**config.mk**
```make
export PLATFORM = asap7
export DESIGN_NAME = gcd_lcm_coproc
export DESIGN_NICKNAME = d
export VERILOG_FILES = /design/src/rtl/gcd_lcm_coproc.sv
export SDC_FILE = /design/constraint.sdc
export NUM_CORES = 1
export LEC_CHECK = 0
export ABC_AREA = 1
export BUFFER_PORTS_ARGS = -buffer_cell BUFx2_ASAP7_75t_R
export CORE_MARGIN = 1.5
export CORE_UTILIZATION = 55
export CORNER = WC
export DETAILED_ROUTE_END_ITERATION = 10
export PLACE_DENSITY = 0.75
export SLEW_MARGIN = 40
export SYNTH_ARGS = -nofsm -noshare
export SYNTH_HDL_FRONTEND = slang
export SYNTH_SLANG_ARGS = --single-unit
```
**constraint.sdc**
```tcl
# times in ps, capacitances in fF
create_clock -name clk -period 810 [get_ports clk]
set_input_delay 162 -clock clk [delete_from_list [all_inputs] [get_ports clk]]
set_output_delay 162 -clock clk [all_outputs]
set_load 0.5 [all_outputs]
```
**src/rtl/gcd_lcm_coproc.sv**
```systemverilog
// gcd_lcm_coproc: iterative GCD/LCM responder for a packed {op, y, x} command word.
// Ports: clk, reset (async, active-low); cmd_valid/cmd_ready/cmd_word command channel;
// rsp_valid/rsp_ready/rsp_data response channel (zero-extended result); busy from accept to handshake.
module gcd_lcm_coproc #(
  parameter int WIDTH  = 8,
  parameter int OP_BIT = 16
) (
  input  logic        clk,
  input  logic        reset,
  input  logic        cmd_valid,
  output logic        cmd_ready,
  input  logic [31:0] cmd_word,
  output logic        rsp_valid,
  input  logic        rsp_ready,
  output logic [31:0] rsp_data,
  output logic        busy
);
  localparam int RW = 2 * WIDTH;
  typedef enum logic [1:0] {IDLE, RUN, DONE} state_t;
  state_t state_q, state_d;
  logic op_q, op_d, init_q, init_d;
  logic cmd_ready_q, cmd_ready_d, rsp_valid_q, rsp_valid_d, busy_q, busy_d;
  logic [RW-1:0] x_q, x_d, y_q, y_d, a_q, a_d, b_q, b_d, res_q, res_d;
  logic unused_hi;
  assign unused_hi = ^cmd_word[31:OP_BIT+1];
  // a/b double as the GCD pair (a, b) and the LCM running multiples (m, n);
  // init_q marks the first RUN cycle, which screens zero operands and loads a/b.
  always_comb begin
    state_d = state_q;
    op_d    = op_q;
    init_d  = init_q;
    x_d     = x_q;
    y_d     = y_q;
    a_d     = a_q;
    b_d     = b_q;
    res_d   = res_q;
    case (state_q)
      IDLE: if (cmd_valid && cmd_ready_q) begin
        op_d    = cmd_word[OP_BIT];
        x_d     = RW'(cmd_word[WIDTH-1:0]);
        y_d     = RW'(cmd_word[RW-1:WIDTH]);
        init_d  = 1'b1;
        state_d = RUN;
      end
      RUN: if (init_q) begin
        init_d = 1'b0;
        if (x_q == '0 || y_q == '0) begin
          res_d   = op_q ? '0 : (x_q | y_q);
          state_d = DONE;
        end else begin
          a_d = x_q;
          b_d = y_q;
        end
      end else if (a_q == b_q) begin
        res_d   = a_q;
        state_d = DONE;
      end else if (op_q) begin
        a_d = (a_q < b_q) ? a_q + x_q : a_q;
        b_d = (a_q < b_q) ? b_q : b_q + y_q;
      end else begin
        a_d = (a_q > b_q) ? a_q - b_q : a_q;
        b_d = (a_q > b_q) ? b_q : b_q - a_q;
      end
      DONE: if (rsp_ready) state_d = IDLE;
      default: state_d = IDLE;
    endcase
    cmd_ready_d = (state_d == IDLE);
    rsp_valid_d = (state_d == DONE);
    busy_d      = (state_d != IDLE);
  end
  always_ff @(posedge clk or negedge reset) begin
    if (!reset) begin
      state_q     <= IDLE;
      op_q        <= 1'b0;
      init_q      <= 1'b0;
      x_q         <= '0;
      y_q         <= '0;
      a_q         <= '0;
      b_q         <= '0;
      res_q       <= '0;
      cmd_ready_q <= 1'b0;
      rsp_valid_q <= 1'b0;
      busy_q      <= 1'b0;
    end else begin
      state_q     <= state_d;
      op_q        <= op_d;
      init_q      <= init_d;
      x_q         <= x_d;
      y_q         <= y_d;
      a_q         <= a_d;
      b_q         <= b_d;
      res_q       <= res_d;
      cmd_ready_q <= cmd_ready_d;
      rsp_valid_q <= rsp_valid_d;
      busy_q      <= busy_d;
    end
  end
  assign cmd_ready = cmd_ready_q;
  assign rsp_valid = rsp_valid_q;
  assign busy      = busy_q;
  assign rsp_data  = 32'(res_q);
endmodule
```
**asap7_excerpts/config.mk**
```make
# Excerpt of asap7/config.mk
# The design's config.mk overrides what is set with ?=.
export DONT_USE_CELLS          = *x1p*_ASAP7* *xp*_ASAP7*
export DONT_USE_CELLS          += SDF* ICG*
export PLACE_DENSITY ?= 0.60
export MIN_ROUTING_LAYER       ?= M2
export MIN_CLK_ROUTING_LAYER   ?= M4
export MAX_ROUTING_LAYER       ?= M7
```
**asap7_excerpts/tech.lef**
```lef
# Excerpt of asap7/lef/asap7_tech_1x_201209.lef
LAYER M2
  TYPE ROUTING ;
  DIRECTION HORIZONTAL ;
  WIDTH 0.018 ;
  PITCH 0.045 0.036 ;
END M2
LAYER M3
  TYPE ROUTING ;
  DIRECTION VERTICAL ;
  PITCH 0.036 ;
  WIDTH 0.018 ;
END M3
LAYER M4
  TYPE ROUTING ;
  DIRECTION HORIZONTAL ;
  PITCH 0.048 ;
  WIDTH 0.024 ;
END M4
LAYER M5
  TYPE ROUTING ;
  DIRECTION VERTICAL ;
  PITCH 0.048 ;
  WIDTH 0.024 ;
END M5
LAYER M6
  TYPE ROUTING ;
  DIRECTION HORIZONTAL ;
  PITCH 0.064 ;
  WIDTH 0.032 ;
END M6
LAYER M7
  TYPE ROUTING ;
  DIRECTION VERTICAL ;
  PITCH 0.064 ;
  WIDTH 0.032 ;
  TYPE ROUTING ;
  DIRECTION VERTICAL ;
END M7
# Excerpt of asap7/lef/asap7sc7p5t_28_R_1x_220121a.lef
SITE asap7sc7p5t
  CLASS CORE ;
  SIZE 0.054 BY 0.270 ;
END asap7sc7p5t
```
**asap7_excerpts/setRC.tcl**
```tcl
# Excerpt of asap7/setRC.tcl
# Resistance in kohm and capacitance in fF, per um of wire. Final timing uses extracted values instead.
set_layer_rc -layer M2 -resistance 4.62311E-02 -capacitance 1.84542E-01
set_layer_rc -layer M3 -resistance 3.63251E-02 -capacitance 1.53955E-01
set_layer_rc -layer M4 -resistance 2.03083E-02 -capacitance 1.89434E-01
set_layer_rc -layer M5 -resistance 1.93005E-02 -capacitance 1.71593E-01
set_layer_rc -layer M6 -resistance 1.18619E-02 -capacitance 1.76146E-01
set_layer_rc -layer M7 -resistance 1.25311E-02 -capacitance 1.47030E-01
set_wire_rc -signal -resistance 3.23151E-02 -capacitance 1.73323E-01
set_wire_rc -clock -resistance 5.13971E-02 -capacitance 1.44549E-01
```
**asap7_excerpts/cells.lib**
```liberty
/* An excerpt, not the whole library; the values are those that the flow read. Cells: for some kinds
   of gate, the type with the most instances after synthesis. Some cells of the worst setup path
   after synthesis are included. Some of that path's arcs have their delay table, with only the
   index points near the path's slews and loads. Units and nominal conditions, the same in each
   file, are given once. Other cells, attributes and tables are omitted. */
/* asap7/lib/NLDM/asap7sc7p5t_AO_RVT_SS_nldm_211120.lib.gz */
library (asap7sc7p5t_AO_RVT_SS_nldm_211120) {
  delay_model : table_lookup;
  capacitive_load_unit (1,ff);
  leakage_power_unit : "1pW";
  time_unit : "1ps";
  voltage_unit : "1V";
  input_threshold_pct_fall : 50;
  input_threshold_pct_rise : 50;
  nom_temperature : 100;
  nom_voltage : 0.63;
  output_threshold_pct_fall : 50;
  output_threshold_pct_rise : 50;
  slew_lower_threshold_pct_fall : 10;
  slew_lower_threshold_pct_rise : 10;
  slew_upper_threshold_pct_fall : 90;
  slew_upper_threshold_pct_rise : 90;
  operating_conditions (PVT_0P63V_100C) {
    process : 1;
    temperature : 100;
    voltage : 0.63;
  }
  lu_table_template (delay_template_7x7_x1) {
    variable_1 : input_net_transition;
    variable_2 : total_output_net_capacitance;
  }
  cell (AO21x1_ASAP7_75t_R) {
    area : 0.08748;
    leakage_power () {
      value : 1595.57;
    }
    pin (Y) {
      direction : output;
      function : "(A1 * A2) + (B)";
    }
    pin (A1) {
      direction : input;
      capacitance : 0.514506;
    }
    pin (A2) {
      direction : input;
      capacitance : 0.528252;
    }
    pin (B) {
      direction : input;
      capacitance : 0.529141;
    }
  }
  cell (AOI21x1_ASAP7_75t_R) {
    area : 0.11664;
    pin (Y) {
      direction : output;
      function : "(!A1 * !B) + (!A2 * !B)";
      timing () {
        related_pin : "A1";
        timing_sense : negative_unate;
        timing_type : combinational;
        cell_rise (delay_template_7x7_x1) {
          index_1 ("20, 40");
          index_2 ("0.72, 1.44, 2.88");
          values ( \
            "18.0804, 22.9073, 32.2839", \
            "21.5428, 27.2015, 37.0366" \
          );
        }
      }
    }
    pin (A1) {
      direction : input;
      capacitance : 1.02945;
    }
    pin (A2) {
      direction : input;
      capacitance : 0.885352;
    }
    pin (B) {
      direction : input;
      capacitance : 1.06635;
    }
  }
}
/* asap7/lib/NLDM/asap7sc7p5t_INVBUF_RVT_SS_nldm_220122.lib.gz */
library (asap7sc7p5t_INVBUF_RVT_SS_nldm_211120) {
  lu_table_template (delay_template_7x7_x1) {
    variable_1 : input_net_transition;
    variable_2 : total_output_net_capacitance;
  }
  cell (BUFx2_ASAP7_75t_R) {
    area : 0.0729;
    pin (Y) {
      direction : output;
      function : "A";
      timing () {
        related_pin : "A";
        timing_sense : positive_unate;
        timing_type : combinational;
        cell_rise (delay_template_7x7_x1) {
          index_1 ("20, 40, 80");
          index_2 ("5.76, 11.52");
          values ( \
            "44.8399, 63.53", \
            "51.6744, 70.2806", \
            "62.1418, 80.8792" \
          );
        }
      }
    }
    pin (A) {
      direction : input;
      capacitance : 0.5065;
    }
  }
  cell (INVx1_ASAP7_75t_R) {
    area : 0.04374;
    leakage_power () {
      value : 707.158;
    }
    pin (Y) {
      direction : output;
      function : "!A";
    }
    pin (A) {
      direction : input;
      capacitance : 0.578766;
    }
  }
}
/* asap7/lib/NLDM/asap7sc7p5t_OA_RVT_SS_nldm_211120.lib.gz */
library (asap7sc7p5t_OA_RVT_SS_nldm_211120) {
  lu_table_template (delay_template_7x7_x1) {
    variable_1 : input_net_transition;
    variable_2 : total_output_net_capacitance;
  }
  cell (OAI21x1_ASAP7_75t_R) {
    area : 0.11664;
    pin (Y) {
      direction : output;
      function : "(!A1 * !A2) + (!B)";
      timing () {
        related_pin : "A2";
        timing_sense : negative_unate;
        timing_type : combinational;
        cell_fall (delay_template_7x7_x1) {
          index_1 ("40, 80");
          index_2 ("1.44, 2.88");
          values ( \
            "22.7291, 29.7873", \
            "29.6402, 38.1555" \
          );
        }
      }
    }
    pin (A1) {
      direction : input;
      capacitance : 1.02824;
    }
    pin (A2) {
      direction : input;
      capacitance : 0.874367;
    }
    pin (B) {
      direction : input;
      capacitance : 1.16756;
    }
  }
}
/* asap7/lib/NLDM/asap7sc7p5t_SEQ_RVT_SS_nldm_220123.lib */
library (asap7sc7p5t_SEQ_RVT_SS_nldm_220123) {
  lu_table_template (delay_template_7x7) {
    variable_1 : input_net_transition;
    variable_2 : total_output_net_capacitance;
  }
  cell (DFFASRHQNx1_ASAP7_75t_R) {
    area : 0.37908;
    pin (QN) {
      direction : output;
      function : "IQN";
      timing () {
        related_pin : "CLK";
        timing_sense : non_unate;
        timing_type : rising_edge;
        cell_rise (delay_template_7x7) {
          index_1 ("5, 10");
          index_2 ("0.72, 1.44, 2.88");
          values ( \
            "75.4111, 83.5419, 97.0244", \
            "77.2531, 85.3986, 98.8772" \
          );
        }
      }
    }
    pin (CLK) {
      direction : input;
      capacitance : 0.433982;
    }
    pin (D) {
      direction : input;
      capacitance : 0.527811;
    }
    pin (RESETN) {
      direction : input;
      capacitance : 0.704025;
    }
    pin (SETN) {
      direction : input;
      capacitance : 1.02641;
    }
    ff (IQN,IQNN) {
      clear : "!SETN";
      clocked_on : "CLK";
      next_state : "!D";
      preset : "!RESETN";
    }
  }
}
/* asap7/lib/NLDM/asap7sc7p5t_SIMPLE_RVT_SS_nldm_211120.lib.gz */
library (asap7sc7p5t_SIMPLE_RVT_SS_nldm_211120) {
  lu_table_template (delay_template_7x7_x1) {
    variable_1 : input_net_transition;
    variable_2 : total_output_net_capacitance;
  }
  cell (NAND2x1_ASAP7_75t_R) {
    area : 0.08748;
    leakage_power () {
      value : 1019.9;
    }
    pin (Y) {
      direction : output;
      function : "(!A) + (!B)";
    }
    pin (A) {
      direction : input;
      capacitance : 0.924899;
    }
    pin (B) {
      direction : input;
      capacitance : 0.924444;
    }
  }
  cell (NAND3x1_ASAP7_75t_R) {
    area : 0.16038;
    pin (Y) {
      direction : output;
      function : "(!A) + (!B) + (!C)";
      timing () {
        related_pin : "C";
        timing_sense : negative_unate;
        timing_type : combinational;
        cell_rise (delay_template_7x7_x1) {
          index_1 ("10, 20, 40, 80");
          index_2 ("0.72, 1.44");
          values ( \
            "22.3286, 27.2082", \
            "25.7117, 30.7018", \
            "33.1053, 38.0944", \
            "45.269, 51.6593" \
          );
        }
      }
    }
    pin (A) {
      direction : input;
      capacitance : 1.2053;
    }
    pin (B) {
      direction : input;
      capacitance : 1.17111;
    }
    pin (C) {
      direction : input;
      capacitance : 1.11928;
    }
  }
  cell (NOR2x1_ASAP7_75t_R) {
    area : 0.08748;
    leakage_power () {
      value : 1352.53;
    }
    pin (Y) {
      direction : output;
      function : "(!A * !B)";
    }
    pin (A) {
      direction : input;
      capacitance : 0.940205;
    }
    pin (B) {
      direction : input;
      capacitance : 0.955654;
    }
  }
}
```
# Word level (Yosys, flattened, before mapping)
# Index checks and enable logic that the tools add are counted.
[op_classes]
muxes = 24
n_bitwise = 1
n_addsub = 4
eq_ne = 11
magnitude_cmp = 2
reduce_logical = 15
[op_table]
columns = ["cell", "n"]
rows = [
  ["2-to-1 mux 16 bit", 15],
  ["adder 16 x 8 -> 16 bit", 2],
  ["zero test 16 bit", 2],
  ["subtractor 16 bit", 2],
  ["== test 16 bit", 1],
  ["> comparator 16 bit", 1],
  ["< comparator 16 bit", 1],
  ["2-to-1 mux 2 bit", 5],
  ["AND reduction 5 bit", 2],
  ["2-to-1 mux 8 bit", 1],
  ["OR 8 bit", 1],
  ["!= test 2 bit (second input constant)", 3],
  ["!= test 3 bit (second input constant)", 2],
  ["one-hot mux 2 bit (3 select lines)", 1],
  ["nonzero test 2 bit", 3],
  ["== test 2 bit (second input constant)", 2],
  ["zero test 2 bit", 2],
  ["AND reduction 2 bit", 2],
  ["!= test 3 x 1 -> 1 bit (second input constant)", 1],
  ["AND reduction 3 bit", 1],
  ["nonzero test 3 bit", 1],
  ["== test 2 x 1 -> 1 bit (second input constant)", 1],
  ["!= test 2 x 1 -> 1 bit (second input constant)", 1],
  ["one-hot mux 1 bit (2 select lines)", 1],
  ["3 further kinds", 3],
]
[word_totals]
in_bits = 36
reg_bits = 71
wordCells = 68

# Logic depth before layout (Yosys ltp)
[logic_depth]
word_depth = 6
ltp_mapped = 18
depth_no_buf = 16

# Worst setup path before layout
# No wires, ideal clock.
[synth_timing]
path_kind = "register to register"
start = "register op_q"
end = "register b_q[11]"
path_stages_with_launch = 17
arrival_time_ps = 750.3
setup_time_ps = 40.3
path_buffers = 4
required_time_ps = 769.7
slack_ps = 19.3
cell_sequence = "DFFASRHQNx1 BUFx2 BUFx2 BUFx2 BUFx2 OAI21x1 FAx1 INVx1 FAx1 INVx1 NAND3x1 OAI21x1 AOI21x1 NOR2x1 OR2x2 XNOR2x1 OAI22x1"
[synth_via]
elab_chain_cells = 3
[synth_lines]
columns = ["element", "line_no", "rtl"]
rows = [
  ["start, declared", "21", "logic op_q, op_d, init_q, init_d;"],
  ["start signal, assigned", "86", "op_q <= op_d;"],
  ["2-to-1 mux 16 bit", "57", "end else if (op_q) begin"],
  ["2-to-1 mux 16 bit", "54", "end else if (a_q == b_q) begin"],
  ["2-to-1 mux 16 bit", "45", "RUN: if (init_q) begin"],
  ["end signal, assigned", "79", "b_q <= '0;"],
  ["end signal, assigned", "91", "b_q <= b_d;"],
  ["end, declared", "23", "logic [RW-1:0] x_q, x_d, y_q, y_d, a_q, a_d, b_q, b_d, res_q, res_d;"],
]
# Parallel ways exist; a longest one is shown, timed or not. The select of a mux whose other input is x is not followed.
# A chain may end at the register's enable or synchronous reset.

# Worst setup path after layout
[layout_timing]
start = "register a_q[0]"
end = "register b_q[15]"
[layout_via]
elab_chain_cells = 5
[layout_lines]
columns = ["element", "line_no", "rtl"]
rows = [
  ["start, declared", "23", ""],
  ["start signal, assigned", "78", "a_q <= '0;"],
  ["start signal, assigned", "90", "a_q <= a_d;"],
  ["subtractor 16 bit", "62", "b_d = (a_q > b_q) ? b_q : b_q - a_q;"],
  ["2-to-1 mux 16 bit", "62", ""],
  ["2-to-1 mux 16 bit", "57", ""],
  ["2-to-1 mux 16 bit", "54", ""],
  ["2-to-1 mux 16 bit", "45", ""],
]
# Parallel ways exist; a longest one is shown, timed or not. The select of a mux whose other input is x is not followed.

# Use of the excerpt's cells after synthesis
[synth_cells_by_type]
columns = ["cell_type", "n", "area_um2"]
rows = [
  ["NOR2x1", 127, 11.110],
  ["INVx1", 109, 4.768],
  ["NAND2x1", 78, 6.823],
  ["AO21x1", 76, 6.648],
  ["DFFASRHQNx1", 70, 26.536],
  ["OAI21x1", 57, 6.648],
  ["AOI21x1", 46, 5.365],
  ["BUFx2", 42, 3.062],
  ["NAND3x1", 11, 1.764],
  ["other types (39)", 236, 30.122],
  ["all cells", 852, 102.847],
]

# Slew, load and delay along the worst setup path after synthesis
# No wires, ideal clock.
[synth_path_start]
path_kind = "register to register"
launch_clk_at_ps = 0.0
[synth_path_arcs]
columns = ["cell_type", "arc", "edges", "input_transition_ps", "load_fF", "cell_delay_ps", "out_arrival_ps"]
rows = [
  ["DFFASRHQNx1", "CLK to QN", "rise to rise", 0.0, 1.09, 77.7, 77.7],
  ["BUFx2", "A to Y", "rise to rise", 35.9, 8.58, 59.4, 137.1],
  ["BUFx2", "A to Y", "rise to rise", 66.1, 9.79, 71.6, 208.7],
  ["BUFx2", "A to Y", "rise to rise", 75.1, 7.54, 66.6, 275.3],
  ["BUFx2", "A to Y", "rise to rise", 59.7, 9.20, 68.0, 343.3],
  ["OAI21x1", "A2 to Y", "rise to fall", 70.8, 1.84, 30.3, 373.6],
  ["FAx1", "B to CON", "fall to rise", 34.3, 2.46, 62.4, 436.0],
  ["INVx1", "A to Y", "rise to fall", 103.9, 1.84, 39.4, 475.3],
  ["FAx1", "B to CON", "fall to rise", 42.5, 0.58, 40.1, 515.4],
  ["INVx1", "A to Y", "rise to fall", 57.0, 1.60, 28.3, 543.7],
  ["NAND3x1", "C to Y", "fall to rise", 29.7, 1.38, 33.9, 577.6],
  ["OAI21x1", "A2 to Y", "rise to fall", 40.9, 2.45, 27.9, 605.5],
  ["AOI21x1", "A1 to Y", "fall to rise", 33.9, 1.74, 27.9, 633.4],
  ["NOR2x1", "B to Y", "rise to fall", 40.2, 1.41, 25.6, 659.1],
  ["OR2x2", "B to Y", "fall to fall", 24.7, 1.40, 40.1, 699.2],
  ["XNOR2x1", "B to Y", "fall to fall", 17.5, 0.90, 31.0, 730.2],
  ["OAI22x1", "B1 to Y", "fall to rise", 19.6, 0.53, 20.1, 750.3],
]
[synth_path_end]
arrival_time_ps = 750.3
required_time_ps = 769.7
slack_ps = 19.3

==> results.ini <==
[routing]
totalWireLength_microns = 1950
drc_errors = 0
routedWlPerCell_microns = 1.84
drt_iter0_markers = 112
via_count = 7089
vias_per_cell = 6.69
ant_nets = 0
first_pass_iters = 3

[timing]
slew_viol_final = 0
slew-limit-headroom_pct = 43.7
totalNegativeSetupSlack_ps = 0
worstMarginPinSlew_ps = 180
fin_crit_sh_pct = 89.4
setup_viol = 0
layout_min_cycle_time_ps = 724
max_freq_mhz = 1380
rsz0062_at_grt = false
finalHoldViolations = 0
fin_skew_ps = 8.48

[floorplan]
design.die.area_sq_um = 278
rows = 50
coreArea_sq_um = 184
die_h_microns = 16.7
start_util_pct = 55.8
ios = 71
die_w_microns = 16.7

[status]
status = complete, no violations

[clock_tree]
ctsRootBufferMaster = BUFx4
cts.sinks = 70
htree_levels = 3
cts_made_buffers = 9
cts_setup_buffers = 0
cts-hold-fix-buffers = 0
clock_latency_ps = 97
cts_buffer_depth = 2
cts-resized-gates = 0
clkTransAtPathRegs_ps = 41
cts_tree = built

[critical_path]
ff2ff_setup_slack_ps = 86
worst-endpoint-required_ps = 878
critPathMaxFanout = 9
crit_path_end_kind = flip-flop
start_kind = flip-flop
cp.arrival_ps = 792
critPathKind = reg -> reg

[global_routing]
grt_max_degree = 38
grt_pass1_vias = 6539
grt_pass1_wl_microns = 3160
overflow = 0
grt_usage_pct = 8.63

[finish]
nFillCells = 1055
regArea_sq_um = 26.5
finalNonFillerCells = 1059
area_growth_pct = 8.14
finalNetCount = 995
multi_input_area_sq_um = 64.9
drive_above_1_share_pct = 23.7
diodes = 0

[placement]
hpwl_microns = 1540
gp_congestion = 0.566
dp.cells = 1041
io_buffers = 39

[logic_synthesis]
synth_area_sq_um = 103
syn_inst = 852
syn_area_per_cell_sq_um = 0.121
ys_seq_area_share_pct = 25.8
synth.top_cell.area_share_pct = 25.8
synth-seq-cells = 70
synth_area_leaders = DFFASRHQNx1, NOR2x1, NAND2x1, AO21x1, OAI21x1
synth_cell_types = 48
synth.yosys.warnings = 1
synth_top_area_cell = DFFASRHQNx1

[min_path]
hold_path.class = in -> reg

[flow_run]
drv_cap = 0

[placed cells by master (no fill, tap or decap), drive strengths merged]
| cell type | count |
|---|---|
| AND2 | 32 |
| OAI21 | 57 |
| OA211 | 1 |
| OR3 | 4 |
| OA22 | 1 |
| XNOR2 | 8 |
| AO21 | 81 |
| TIELO | 16 |
| CKINVDC | 1 |
| OR2 | 7 |
| NOR3 | 9 |
| XOR2 | 35 |
| AOI221 | 1 |
| NAND2 | 89 |
| NOR2 | 133 |
| AO221 | 3 |
| TIEHI | 70 |
| OR4 | 1 |
| DFFASRHQN | 70 |
| AO22 | 9 |
| AOI21 | 46 |
| AOI22 | 6 |
| MAJ | 8 |
| BUF | 76 |
| INV | 126 |
| OAI22 | 11 |
| NAND3 | 13 |
| FA | 5 |
| OA21 | 15 |
| AND3 | 19 |
| AND4 | 6 |
[worst max-delay path, stage by stage, from the launching register on]
cell and delay (ps):
DFFASRHQNx1 98, BUFx2 64, AND2x2 55, OR3x1 34, OAI21x1 24, FAx1 72
INVx1 41, FAx1 42, INVx1 31, NAND3x1 37, OAI21x1 30, AOI21x1 33
NOR2x1 31, NAND2x1 25, NAND3x1 26, AND2x4 34, OAI21x1 16
[Yosys cell counts (all sizes together)]
master     number
NOR2          133
INV           122
NAND2          89
AO21           81
DFFASRHQN      70
BUF            58
OAI21          57
AOI21          46
XOR2           35
AND2           32
AND3           19
OA21           15
NAND3          13
OAI22          11
AO22            9
NOR3            9
MAJ             8
XNOR2           8
OR2             7
AND4            6
AOI22           6
FA              5
OR3             4
AO221           3
AOI221          1
OA211           1
OA22            1
OR4             1
TIEHI           1
TIELO           1
[through the flow]
step	instance area, sq um	util [%]	setup WS, ps	hold WS (ps)
floorplan	107	-	19.3	98.1
global placement	108	58.7	102	104
detailed placement	109	59.0	93.0	105
CTS	111	60.1	86.5	71.7
global route	111	60.3	58.6	67.4
finish	111	60.3	85.7	74.1
[routing by layer]
metal | wire length [microns] | vias up | global-route usage (%)
M7 | 0 | - | 0
M2 | 816 | 3877 | 21.5
M3 | 926 | 349 | 16.7
M5 | 57 | 0 | 2.29
M6 | 0 | 0 | 0
M4 | 152 | 50 | 1.52
M1 | - | 2813 | -
[kinds of logic (layout without fill, tap and decap cells)]
| logic type | Yosys count | in the layout | share of synthesized area [%] |
|---|---|---|---|
| xor gates and xnor gates | 43 | 43 | 6.73 |
| DFF | 70 | 70 | 25.8 |
| other | 2 | 86 | 0.0851 |
| and+or+nand+nor | 313 | 313 | 29.8 |
| AOI/OAI and AO/OA | 231 | 231 | 24.6 |
| adders and majority gates | 13 | 13 | 2.01 |
| buffers and inverters | 180 | 203 | 11.0 |
[final cells by class]
class | instances | area share (%)
multi-input combinational | 600 | 58.4
sequential | 70 | 23.9
inverter | 122 | 5.20
timing repair buffer | 65 | 4.76
tie | 86 | 3.38
tap | 100 | 2.62
clock buffer | 11 | 1.19
clock inverter | 5 | 0.603
[flip-flops by register name (all words and copies together) (netlist names)]
register and flops:
a_q 16, b_q 16, busy 1, cmd_ready 1, init_q 1, op_q 1
res_q 16, rsp_valid 1, state_q 1, x_q 8, y_q 8
[final timing paths]
check                      startpoint  depth (start not counted)         to
max                            a_q[0]                         16    b_q[15]
min                         rsp_ready                          2  rsp_valid
max reg2reg                    a_q[0]                         16    b_q[15]
min reg2reg                   b_q[10]                          1    b_q[10]
max in group asynchronous       reset                          4    a_q[14]
min in group asynchronous       reset                          1     x_q[6]
Power is not shown: default switching activity piles up to over one toggle a cycle in this logic, so the estimate is an artifact.
